--- src/rtl/serial_parity_pkg.sv ---
// Shared types and constants for the parity-protected serial link.
// Used by the receiver and by the future transmit side.
package serial_parity_pkg;

    typedef enum logic [1:0] {
        IDLE   = 2'd0,
        DATA   = 2'd1,
        PARITY = 2'd2,
        STOP   = 2'd3
    } state_t;

    localparam bit PARITY_EVEN = 1'b0;
    localparam bit PARITY_ODD  = 1'b1;
    localparam bit START_BIT   = 1'b0;
    localparam bit STOP_BIT    = 1'b1;

endpackage

--- src/rtl/serial_parity_rx_parity_accum.sv ---
// One-bit running-XOR register with clear and enable.
// The same block computes transmit-side parity.
module parity_accum (
    input  logic clk,
    input  logic rst,
    input  logic clr,
    input  logic en,
    input  logic d,
    output logic acc
);

    // Running XOR register; clear wins over enable.
    always_ff @(posedge clk) begin
        if (rst) begin
            acc <= 1'b0;
        end else if (clr) begin
            acc <= 1'b0;
        end else if (en) begin
            acc <= acc ^ d;
        end
    end

endmodule

--- src/rtl/serial_parity_rx.sv ---
// Receiver: deserialises start/data/parity/stop frames clocked by bit_en
// strobes and reports parity and stop-bit errors with each completed word.
module serial_parity_rx #(
    parameter int DATA_W     = 8,
    parameter bit PARITY_ODD = 1'b0
) (
    input  logic              clk,
    input  logic              rst,
    input  logic              bit_en,
    input  logic              rx_in,
    output logic [DATA_W-1:0] data_out,
    output logic              data_valid,
    output logic              parity_err,
    output logic              frame_err,
    output logic              busy
);

    import serial_parity_pkg::*;

    localparam int CNT_W = $clog2(DATA_W + 1);

    state_t              state_r;
    state_t              state_nx_s;
    logic [CNT_W-1:0]    bit_cnt_r;
    logic [DATA_W-1:0]   shift_r;
    logic                perr_r;
    logic                acc_s;
    logic                acc_clr_s;
    logic                acc_en_s;
    logic                perr_ld_s;
    logic                done_s;
    logic                last_bit_s;

    assign last_bit_s = (bit_cnt_r == CNT_W'(DATA_W - 1));

    parity_accum u_parity_accum (
        .clk (clk),
        .rst (rst),
        .clr (acc_clr_s),
        .en  (acc_en_s),
        .d   (rx_in),
        .acc (acc_s)
    );

    // State register.
    always_ff @(posedge clk) begin
        if (rst) begin
            state_r <= IDLE;
        end else begin
            state_r <= state_nx_s;
        end
    end

    // Next-state and per-strobe control decode; nothing moves without bit_en.
    always_comb begin
        state_nx_s = state_r;
        acc_clr_s  = 1'b0;
        acc_en_s   = 1'b0;
        perr_ld_s  = 1'b0;
        done_s     = 1'b0;
        if (bit_en) begin
            case (state_r)
                IDLE: begin
                    if (rx_in == START_BIT) begin
                        state_nx_s = DATA;
                        acc_clr_s  = 1'b1;
                    end else begin
                        state_nx_s = IDLE;
                    end
                end
                DATA: begin
                    acc_en_s = 1'b1;
                    if (last_bit_s) begin
                        state_nx_s = PARITY;
                    end else begin
                        state_nx_s = DATA;
                    end
                end
                PARITY: begin
                    perr_ld_s  = 1'b1;
                    state_nx_s = STOP;
                end
                STOP: begin
                    done_s     = 1'b1;
                    state_nx_s = IDLE;
                end
                default: begin
                    state_nx_s = IDLE;
                end
            endcase
        end else begin
            state_nx_s = state_r;
        end
    end

    // Datapath: bit counter, shift register, parity latch and registered outputs.
    always_ff @(posedge clk) begin
        if (rst) begin
            bit_cnt_r  <= {CNT_W{1'b0}};
            shift_r    <= {DATA_W{1'b0}};
            perr_r     <= 1'b0;
            data_out   <= {DATA_W{1'b0}};
            data_valid <= 1'b0;
            parity_err <= 1'b0;
            frame_err  <= 1'b0;
            busy       <= 1'b0;
        end else begin
            data_valid <= done_s;
            if (acc_clr_s) begin
                bit_cnt_r <= {CNT_W{1'b0}};
            end else if (acc_en_s) begin
                bit_cnt_r <= bit_cnt_r + CNT_W'(1);
                // Shift in at the top; after DATA_W bits the first bit sits at bit 0.
                shift_r   <= DATA_W'({rx_in, shift_r} >> 1);
            end
            if (perr_ld_s) begin
                perr_r <= ((acc_s ^ rx_in) != PARITY_ODD);
            end
            if (acc_clr_s) begin
                busy <= 1'b1;
            end else if (done_s) begin
                busy       <= 1'b0;
                data_out   <= shift_r;
                parity_err <= perr_r;
                frame_err  <= ~rx_in;
            end
        end
    end

endmodule

--- config.mk ---
export PLATFORM = ihp-sg13g2
export DESIGN_NAME = serial_parity_rx
export DESIGN_NICKNAME = d
export VERILOG_FILES = /design/src/rtl/serial_parity_pkg.sv /design/src/rtl/serial_parity_rx_parity_accum.sv /design/src/rtl/serial_parity_rx.sv
export SDC_FILE = /design/constraint.sdc
export NUM_CORES = 1
export LEC_CHECK = 0
export BUFFER_PORTS_ARGS = -buffer_cell sg13g2_buf_2
export CAP_MARGIN = 20
export CORE_UTILIZATION = 56
export CTS_CLUSTER_SIZE = 4
export DETAILED_ROUTE_END_ITERATION = 8
export PLACE_DENSITY = 0.76
export SYNTH_ARGS = -nofsm -noshare
export SYNTH_HDL_FRONTEND = slang
export SYNTH_SLANG_ARGS = --single-unit
--- constraint.sdc ---
create_clock -name clk -period 1.3 [get_ports clk]
set_clock_uncertainty 0.15 [all_clocks]
set_input_delay 0.13 -clock clk [delete_from_list [all_inputs] [get_ports clk]]
set_output_delay 0.13 -clock clk [all_outputs]
set_load 0.05 [all_outputs]
==> results of run 1 <==
==> path summary, 6_finish.rpt <==
| path | startpoint | end | cells past startpoint |
|---|---|---|---|
| worst max register to register | state_r[1]$_SDFFE_PP0P_ | data_out[3]$_SDFFE_PP0P_ | 4 |
| worst min-delay path | bit_en | busy$_SDFFE_PP0P_ | 3 |
| worst max-delay path | state_r[1]$_SDFFE_PP0P_ | data_out[3]$_SDFFE_PP0P_ | 4 |
| worst min register to register | frame_err$_SDFFE_PP0P_ | frame_err$_SDFFE_PP0P_ | 1 |
==> kinds of logic (layout without fill, tap and decap cells) <==
| family | count (synthesis) | in the layout | share of synthesized area [%] |
|---|---|---|---|
| xor+xnor | 2 | 2 | 1.21 |
| compound gates | 28 | 28 | 12.3 |
| buf+inv | 16 | 45 | 6.52 |
| simple gates | 42 | 42 | 17.0 |
| other cells | 1 | 28 | 0.303 |
| mux | 7 | 7 | 5.45 |
| flops | 28 | 28 | 57.3 |
==> placed cells by master, fill, tap and decap left out, drive strengths merged <==
cell / n
o21ai: 7
or2: 2
nand3b: 2
buf: 33
mux2: 7
inv: 10
dlygate4sd3: 2
a21o: 11
or3: 5
xnor2: 2
a21oi: 10
nor2: 10
nand2: 5
tiehi: 28
nand3: 2
dfrbpq: 28
nor2b: 4
nand2b: 2
nor3: 10
==> layer usage <==
metal,vias to the layer above,wire [um]
Metal2,410,1780
Metal3,24,1450
Metal1,527,-
Metal4,0,52
Metal5,-,0
==> cells in the mapped netlist, types with 3 or more instances <==
cell,n
nor3_1,10
a21o_1,11
a21oi_1,10
inv_1,10
dfrbpq_1,28
nor2b_1,3
nor2_2,5
nor2_1,5
nand2_1,5
or3_2,3
buf_2,3
mux2_1,5
o21ai_1,7
==> through the flow <==
step	hold WS (ps)	setup WS [ps]	cell area (um^2)	total power [uW]	util [%]
2_1_floorplan	109	347	2590	1270	-
3_3_place_gp	140	141	2690	1280	68.5
3_5_place_dp	149	101	2690	1280	68.5
4_1_cts	19.4	66.8	2760	1500	70.5
5_1_grt	3.50	51.4	2810	1550	71.6
6_report	31.7	127	2810	1500	71.6
==> power groups by stage <==
stage	logic (uW)	registers, uW	clock network (uW)
after floorplan	59.4	1210	0
after global placement	77.0	1200	0
after detailed placement	79.0	1200	0
after CTS	83.1	1170	248
after global routing	98.8	1170	278
final	89.2	1170	237
==> area by class of cell <==
cell class | instances | area share [%]
repair buffers | 30 | 9.70
multi-input cells | 79 | 30.6
inverters | 10 | 1.94
flip-flops and latches | 28 | 48.9
tie cells | 28 | 7.24
clock buffers | 5 | 1.62
==> registers in the layout, indices dropped and copies added (netlist names) <==
signal              cells
bit_cnt_r               4
data_out                8
u_parity_accum.acc      1
state_r                 2
frame_err               1
parity_err              1
data_valid              1
perr_r                  1
shift_r                 8
busy                    1
==> what timing repair did <==
| action | 4_1_cts | 5_1_grt |
|---|---|---|
| setup buffers | 0 | 5 |
| resized for setup | 0 | 0 |
| endpoints found under the hold margin | 2 | 0 |
| setup endpoints to repair | 0 | 3 |
| hold buffers | 2 | 0 |
==> tightest hold or removal path: cells and delay by family <==
family | cells | cell delay (ps)
AOI/OAI and AO/OA | 2 | 140
buffers and inverters | 1 | 90
==> impl_metrics.toml, run 1 <==
[status]
status = "finished, final reports clean"

[layout]
syn_to_final_growth_pct = 17.2
drive_above_1_share_pct = 18.3
stdcell_count = 180
fill_cells = 180
nets = 186
multiInputGateArea_um2 = 860
ff_latch_area_um2 = 1370
diodes = 0

[pwr]
power.leakage_uw = 0.0832
intPower_uw = 1280
switching_share_pct = 14.7
pwr-share-clk_pct = 15.8
cellPowerDensity_nw_per_um2 = 535
peakVddDrop_v = 0.00749
p_sw_uw = 221
share_comb_of_total_power_pct = 5.9
seq_power_share_pct = 78.3

[floorplanning]
nWellTaps = 0
std_cell_rows = 16
core_um2 = 3920
dieArea_um2 = 10100
die_h_um = 100
initial_core_util_pct = 61.1
pin_count = 16
die_x_um = 100

[critical_path]
crit_fanout = 7
end_kind = "register"
max_stage_delay_ps = 260
cp.arrival_ps = 1120
cp.required_ps = 1240
path_cells = "nand3_1 -> nor2b_2 -> buf_1 -> a21o_1"
regToRegSetupSlack_ps = 130
cpLargestDelayFamily = "simple AND/OR/NAND/NOR gates"
cp_slowest_cell = "dfrbpq_1"
path_class = "reg2reg"
critPathLaunchType = "register"
critPathBufInv = 1

[route]
final_antenna_net_count = 0
drc = 0
drtPass1Iterations = 4
vias_per_cell = 5.34
drt-wirelength-per-cell_um = 18.2
drtIter0Drc = 33
vias = 961
routed_wl_um = 3280

[timing]
finalSetupTns_ps = 0
setup_violations = 0
drv_fanout = 0
hold_viol = 0
worst_pin_slew_ps = 193
max-slew-margin-rel_pct = 92.3
fin_crit_sh_pct = 90.2
rsz0062_at_grt = "false"
min_period_ps = 1170
fmax_ghz = 0.853
slew_violations = 0

[clock_tree]
clockBufferDepth = 2
cts_sinks = 28
clkLatencyLatePin_ps = 200
cts_buffers = 5
htreeDepth = 2
cts_tree = "built"
clk_pin_slew_ps = 80
root_buffer = "buf_2"

[grt]
busiest_layer = "Metal2"
use_metal4_pct = 0
grt_max_degree = 9
grt-ovfl-total = 0
grt_util_metal3_pct = 8.06
grt_util_all_layers_pct = 4.89
use_metal2_pct = 11.9
grt_pass1_wl_um = 5260
antenna_found_initial = 0
grt_pass1_vias = 960

[synthesis]
synthesis.instances = 124
synth_top_cell_area_share_pct = 57.3
yosysWarnings = 1
yosys.area.top_type = "dfrbpq_1"
syn-cell-area_um2 = 2400
synth_cell_types = 24
synthTopCellsByArea = "dfrbpq_1, a21o_1, a21oi_1"
synth-seq-cells = 28
synthFlopType = "dfrbpq_1"
ys_seq_area_share_pct = 57.3
postSynthAreaPerCell_um2 = 19.3

[placed_design]
dp.cells = 168
io_buffers = 15
gp_congestion = 0.452
dpl.hpwl_um = 2540

[worst_hold_path]
hold_path_class = "in2reg"

[run]
cap_violations = 0
(Power assumes the default switching activity.)
==> run 2, diff against run 1 <==
CORE_UTILIZATION = 51   (was 56)
PLACE_DENSITY = 0.73   (was 0.76)
clock period = 0.9 ns   (was 1.3 ns; I/O delays follow)
==> impl_metrics.toml, run 2 (synthesis gave the netlist of run 1 again) <==
[status]
status = "complete, but fails checks"
violations = "negative setup slack"

[clock_tree]
clk_pin_slew_ps = 80
root_buffer = "buf_2"
cts_buffers = 5
clkLatencyLatePin_ps = 210
cts_sinks = 28
clockBufferDepth = 2
cts_tree = "built"
htreeDepth = 2

[placed_design]
io_buffers = 15
dpl.hpwl_um = 2580
gp_congestion = 0.439
dp.cells = 178
place_area_um2 = 2790
dp_slack_ps = -52.4

[run]
cap_violations = 0

[timing]
fin_ws_ps = -82.7
rsz0062_at_grt = "true"
fin_crit_sh_pct = 109
slew_violations = 0
fmax_ghz = 1.02
drv_fanout = 0
worst_pin_slew_ps = 125
finalSetupTns_ps = -1310
max-slew-margin-rel_pct = 95.0
hold_viol = 0
min_period_ps = 983
setup_violations = 26

[route]
routed_wl_um = 3760
drtIter0Drc = 63
final_antenna_net_count = 0
drtPass1Iterations = 4
vias_per_cell = 5.04
drt-wirelength-per-cell_um = 19.1
vias = 992
drc = 0

[critical_path]
end_kind = "register"
cp.arrival_ps = 930
crit_end = "shift_r[1]$_SDFFE_PP0P_"
critPathBufInv = 2
timing.rr.end = "shift_r[1]$_SDFFE_PP0P_"
regToRegSetupSlack_ps = -80
crit_start = "state_r[0]$_SDFFE_PP0P_"
r2r_cells = 5
cpLargestDelayFamily = "flip-flops"
critPathLaunchType = "register"
crit_fanout = 8
cp.required_ps = 850
path_cells = "nand3b_1 -> buf_2 -> buf_8 -> mux2_2 -> nor2_1"
cp_slowest_cell = "dfrbpq_2"
r2r_start = "state_r[0]$_SDFFE_PP0P_"
max_stage_delay_ps = 220
crit_cells = 5
path_class = "reg2reg"

[layout]
nets = 200
reg_top3 = "data_out x8, shift_r x8, bit_cnt_r x4"
final_cell_mix = "buf_2, tiehi, dfrbpq_1"
syn_to_final_growth_pct = 31.4
stdcell_count = 197
stdcell_area_um2 = 3150
fill_cells = 187
drive_above_1_share_pct = 34.5
diodes = 0
final_common_cell = "buf_2"

[floorplanning]
dieArea_um2 = 10700
initial_core_util_pct = 54.7
nWellTaps = 0
std_cell_rows = 17
core_um2 = 4380
die_h_um = 104
pin_count = 16
die_x_um = 104

[grt]
grt_pass1_vias = 1086
grt_max_degree = 9
grt_pass1_wl_um = 6110
antenna_found_initial = 0
grt-ovfl-total = 0
grt_util_all_layers_pct = 5.10

[pwr]
peakVddDrop_v = 0.00871
power.leakage_uw = 0.0980
cellPowerDensity_nw_per_um2 = 723

[worst_hold_path]
hold_path_class = "in2reg"
[run 2: layout make-up]
class	instances	area, um^2	share of cell area, %
multi-input cells	79	969	30.8
tie cells	28	203	6.46
inverters	10	54.4	1.73
clock buffers	8	67.1	2.13
flip-flops and latches	28	1380	43.7
repair buffers	44	479	15.2
[run 2: worst min path at each step]
| stage | start | endpoint | depth (start not counted) | slack [ps] |
|---|---|---|---|---|
| 2_1_floorplan | rx_in | frame_err$_SDFFE_PP0P_ | 2 | 70 |
| 4_1_cts | rx_in | busy$_SDFFE_PP0P_ | 4 | 0.3 |
| 3_5_place_dp | perr_r$_SDFFE_PP0P_ | perr_r$_SDFFE_PP0P_ | 2 | 150 |
| 3_3_place_gp | shift_r[7]$_SDFFE_PP0P_ | shift_r[7]$_SDFFE_PP0P_ | 2 | 140 |
| 6_report | rx_in | busy$_SDFFE_PP0P_ | 4 | 7 |
| 5_1_grt | rx_in | busy$_SDFFE_PP0P_ | 4 | 5 |
[run 2: worst register-to-register path: cells and delay by family (launching register included)]
kind	cells	stage delay (ps)
buffers and inverters	2	200
muxes	1	150
and+or+nand+nor	2	160
DFF	1	220
[run 2: where the power goes]
group	switching [uW]	internal [uW]	total, uW
logic	94.6	78.9	174
clock network	262	149	411
registers	8.57	1680	1690
total	365	1910	2280
[run 2: routing by layer]
metal	wire length [um]	part of all wire [%]	vias to the layer above	global-route usage, %
Metal1	-	-	558	-
Metal2	2230	59	420	13.8
Metal4	58	1.5	0	0
Metal5	0	0	-	0
Metal3	1470	39	14	7.40
[run 2: what timing repair did]
action | 4_1_cts | 5_1_grt
gates cloned | 0 | 0
resized for setup | 11 | 27
setup endpoints to repair | 25 | 27
hold buffers | 4 | 0
pin swaps | 5 | 11
hold endpoints to repair | 4 | 0
setup buffers | 2 | 6
[run 2: stage by stage]
step	power [uW]	hold WS, ps	utilization (%)
after global routing	2360	5.26	71.9
after detailed placement	1860	147	63.6
final	2280	6.58	71.9
after floorplan	1830	69.4	-
after CTS	2270	0.302	68.1
after global placement	1860	142	63.6
==> run 3, diff against run 2 <==
HOLD_SLACK_MARGIN = 0.05   (was not set)
==> impl_metrics.toml, run 3 (synthesis gave the netlist of run 1 again) <==
[timing]
hold_slack_ps = 62.4
fin_ws_ps = -82.6
slew_violations = 0
hold_viol = 0
setup_violations = 26
drv_fanout = 0
worst_pin_slew_ps = 127
fin_crit_sh_pct = 109
fmax_ghz = 1.02
max-slew-margin-rel_pct = 94.9
rsz0062_at_grt = "true"
finalSetupTns_ps = -1350
min_period_ps = 983

[layout]
stdcell_area_um2 = 3160
diodes = 0
drive_above_1_share_pct = 34.3
nets = 201
fill_cells = 187
reg_top3 = "data_out x8, shift_r x8, bit_cnt_r x4"
final_cell_mix = "buf_2, tiehi, dfrbpq_1"
syn_to_final_growth_pct = 32.0
stdcell_count = 198
final_common_cell = "buf_2"

[placed_design]
dp_slack_ps = -52.4
dpl.hpwl_um = 2580
io_buffers = 15
place_area_um2 = 2790
gp_congestion = 0.439
dp.cells = 178

[critical_path]
cp.arrival_ps = 930
cp.required_ps = 850
timing.rr.end = "u_parity_accum.acc$_SDFFE_PP0P_"
path_cells = "buf_1 -> buf_8 -> nand2b_2 -> or3_1 -> a21oi_1"
end_kind = "register"
regToRegSetupSlack_ps = -80
crit_fanout = 5
cp_slowest_cell = "dfrbpq_2"
max_stage_delay_ps = 210
path_class = "reg2reg"
crit_end = "u_parity_accum.acc$_SDFFE_PP0P_"
r2r_cells = 5
r2r_start = "state_r[1]$_SDFFE_PP0P_"
critPathLaunchType = "register"
crit_start = "state_r[1]$_SDFFE_PP0P_"

[grt]
antenna_found_initial = 0
grt-ovfl-total = 0
grt_max_degree = 9
grt_pass1_wl_um = 6110
grt_pass1_vias = 1086
grt_util_all_layers_pct = 5.10

[floorplanning]
pin_count = 16
die_x_um = 104
initial_core_util_pct = 54.7
dieArea_um2 = 10700
nWellTaps = 0
std_cell_rows = 17
core_um2 = 4380
die_h_um = 104

[route]
vias_per_cell = 5.08
dr_wl_metal3_um = 1480
vias = 1006
drtIter0Drc = 64
drtPass1Iterations = 4
metal4_length_um = 56
routed_wl_um = 3790
drt-wirelength-per-cell_um = 19.2
final_antenna_net_count = 0
wl_metal2_um = 2250
drc = 0

[run]
cap_violations = 0

[clock_tree]
cts_sinks = 28
cts_tree = "built"
root_buffer = "buf_2"
clockBufferDepth = 2
clk_pin_slew_ps = 90
cts_buffers = 5
htreeDepth = 2
clkLatencyLatePin_ps = 210

[pwr]
cellPowerDensity_nw_per_um2 = 721
peakVddDrop_v = 0.00871
power.leakage_uw = 0.0970

[status]
violations = "negative setup slack"
status = "complete, but fails checks"

[worst_hold_path]
hold_path_class = "in2reg"
run 3: where the power goes:
group	switching, uW	internal [uW]
Sequential	8.70	1680
Combinational	95.1	80.5
Clock	262	149
Total	366	1910
run 3: through the flow:
step | total power, uW | utilization, %
2_1_floorplan | 1830 | -
3_3_place_gp | 1860 | 63.6
3_5_place_dp | 1860 | 63.6
4_1_cts | 2270 | 68.5
5_1_grt | 2360 | 72.2
6_report | 2280 | 72.2
run 3: repair_timing:
action / in CTS / in global routing
resized for setup: 11 / 28
setup buffers: 2 / 6
hold buffers: 5 / 0
pin swaps: 5 / 11
endpoints found under the hold margin: 8 / 0
setup endpoints to repair: 25 / 27
run 3: layout make-up:
cell class              instances  area [um^2]  share of cell area [%]
inverters                      10         54.4                    1.72
multi-input cells              79          969                    30.6
clock buffers                   8         67.1                    2.12
flip-flops and latches         28         1380                    43.5
tie cells                      28          203                    6.43
repair buffers                 45          494                    15.6
run 3: critical path: cells and delay by family, from the launching register on:
family	cells	cell delay, ps
simple gates	2	280
compound gates	1	70
buf+inv	2	160
flops	1	210
run 3: worst min path at each step:
stage	cells after the start	to	slack (ps)	startpoint
floorplan	2	frame_err$_SDFFE_PP0P_	70	rx_in
global placement	2	shift_r[7]$_SDFFE_PP0P_	140	shift_r[7]$_SDFFE_PP0P_
detailed placement	2	perr_r$_SDFFE_PP0P_	150	perr_r$_SDFFE_PP0P_
CTS	4	data_valid$_SDFF_PP0_	30	bit_en
global route	4	data_out[4]$_SDFFE_PP0P_	60	rst
finish	4	data_out[4]$_SDFFE_PP0P_	60	rst
run 3: layer usage:
layer | track usage, % | part of all wire, %
Metal5 | 0 | 0
Metal4 | 0 | 1.5
Metal3 | 7.37 | 39
Metal2 | 13.9 | 59
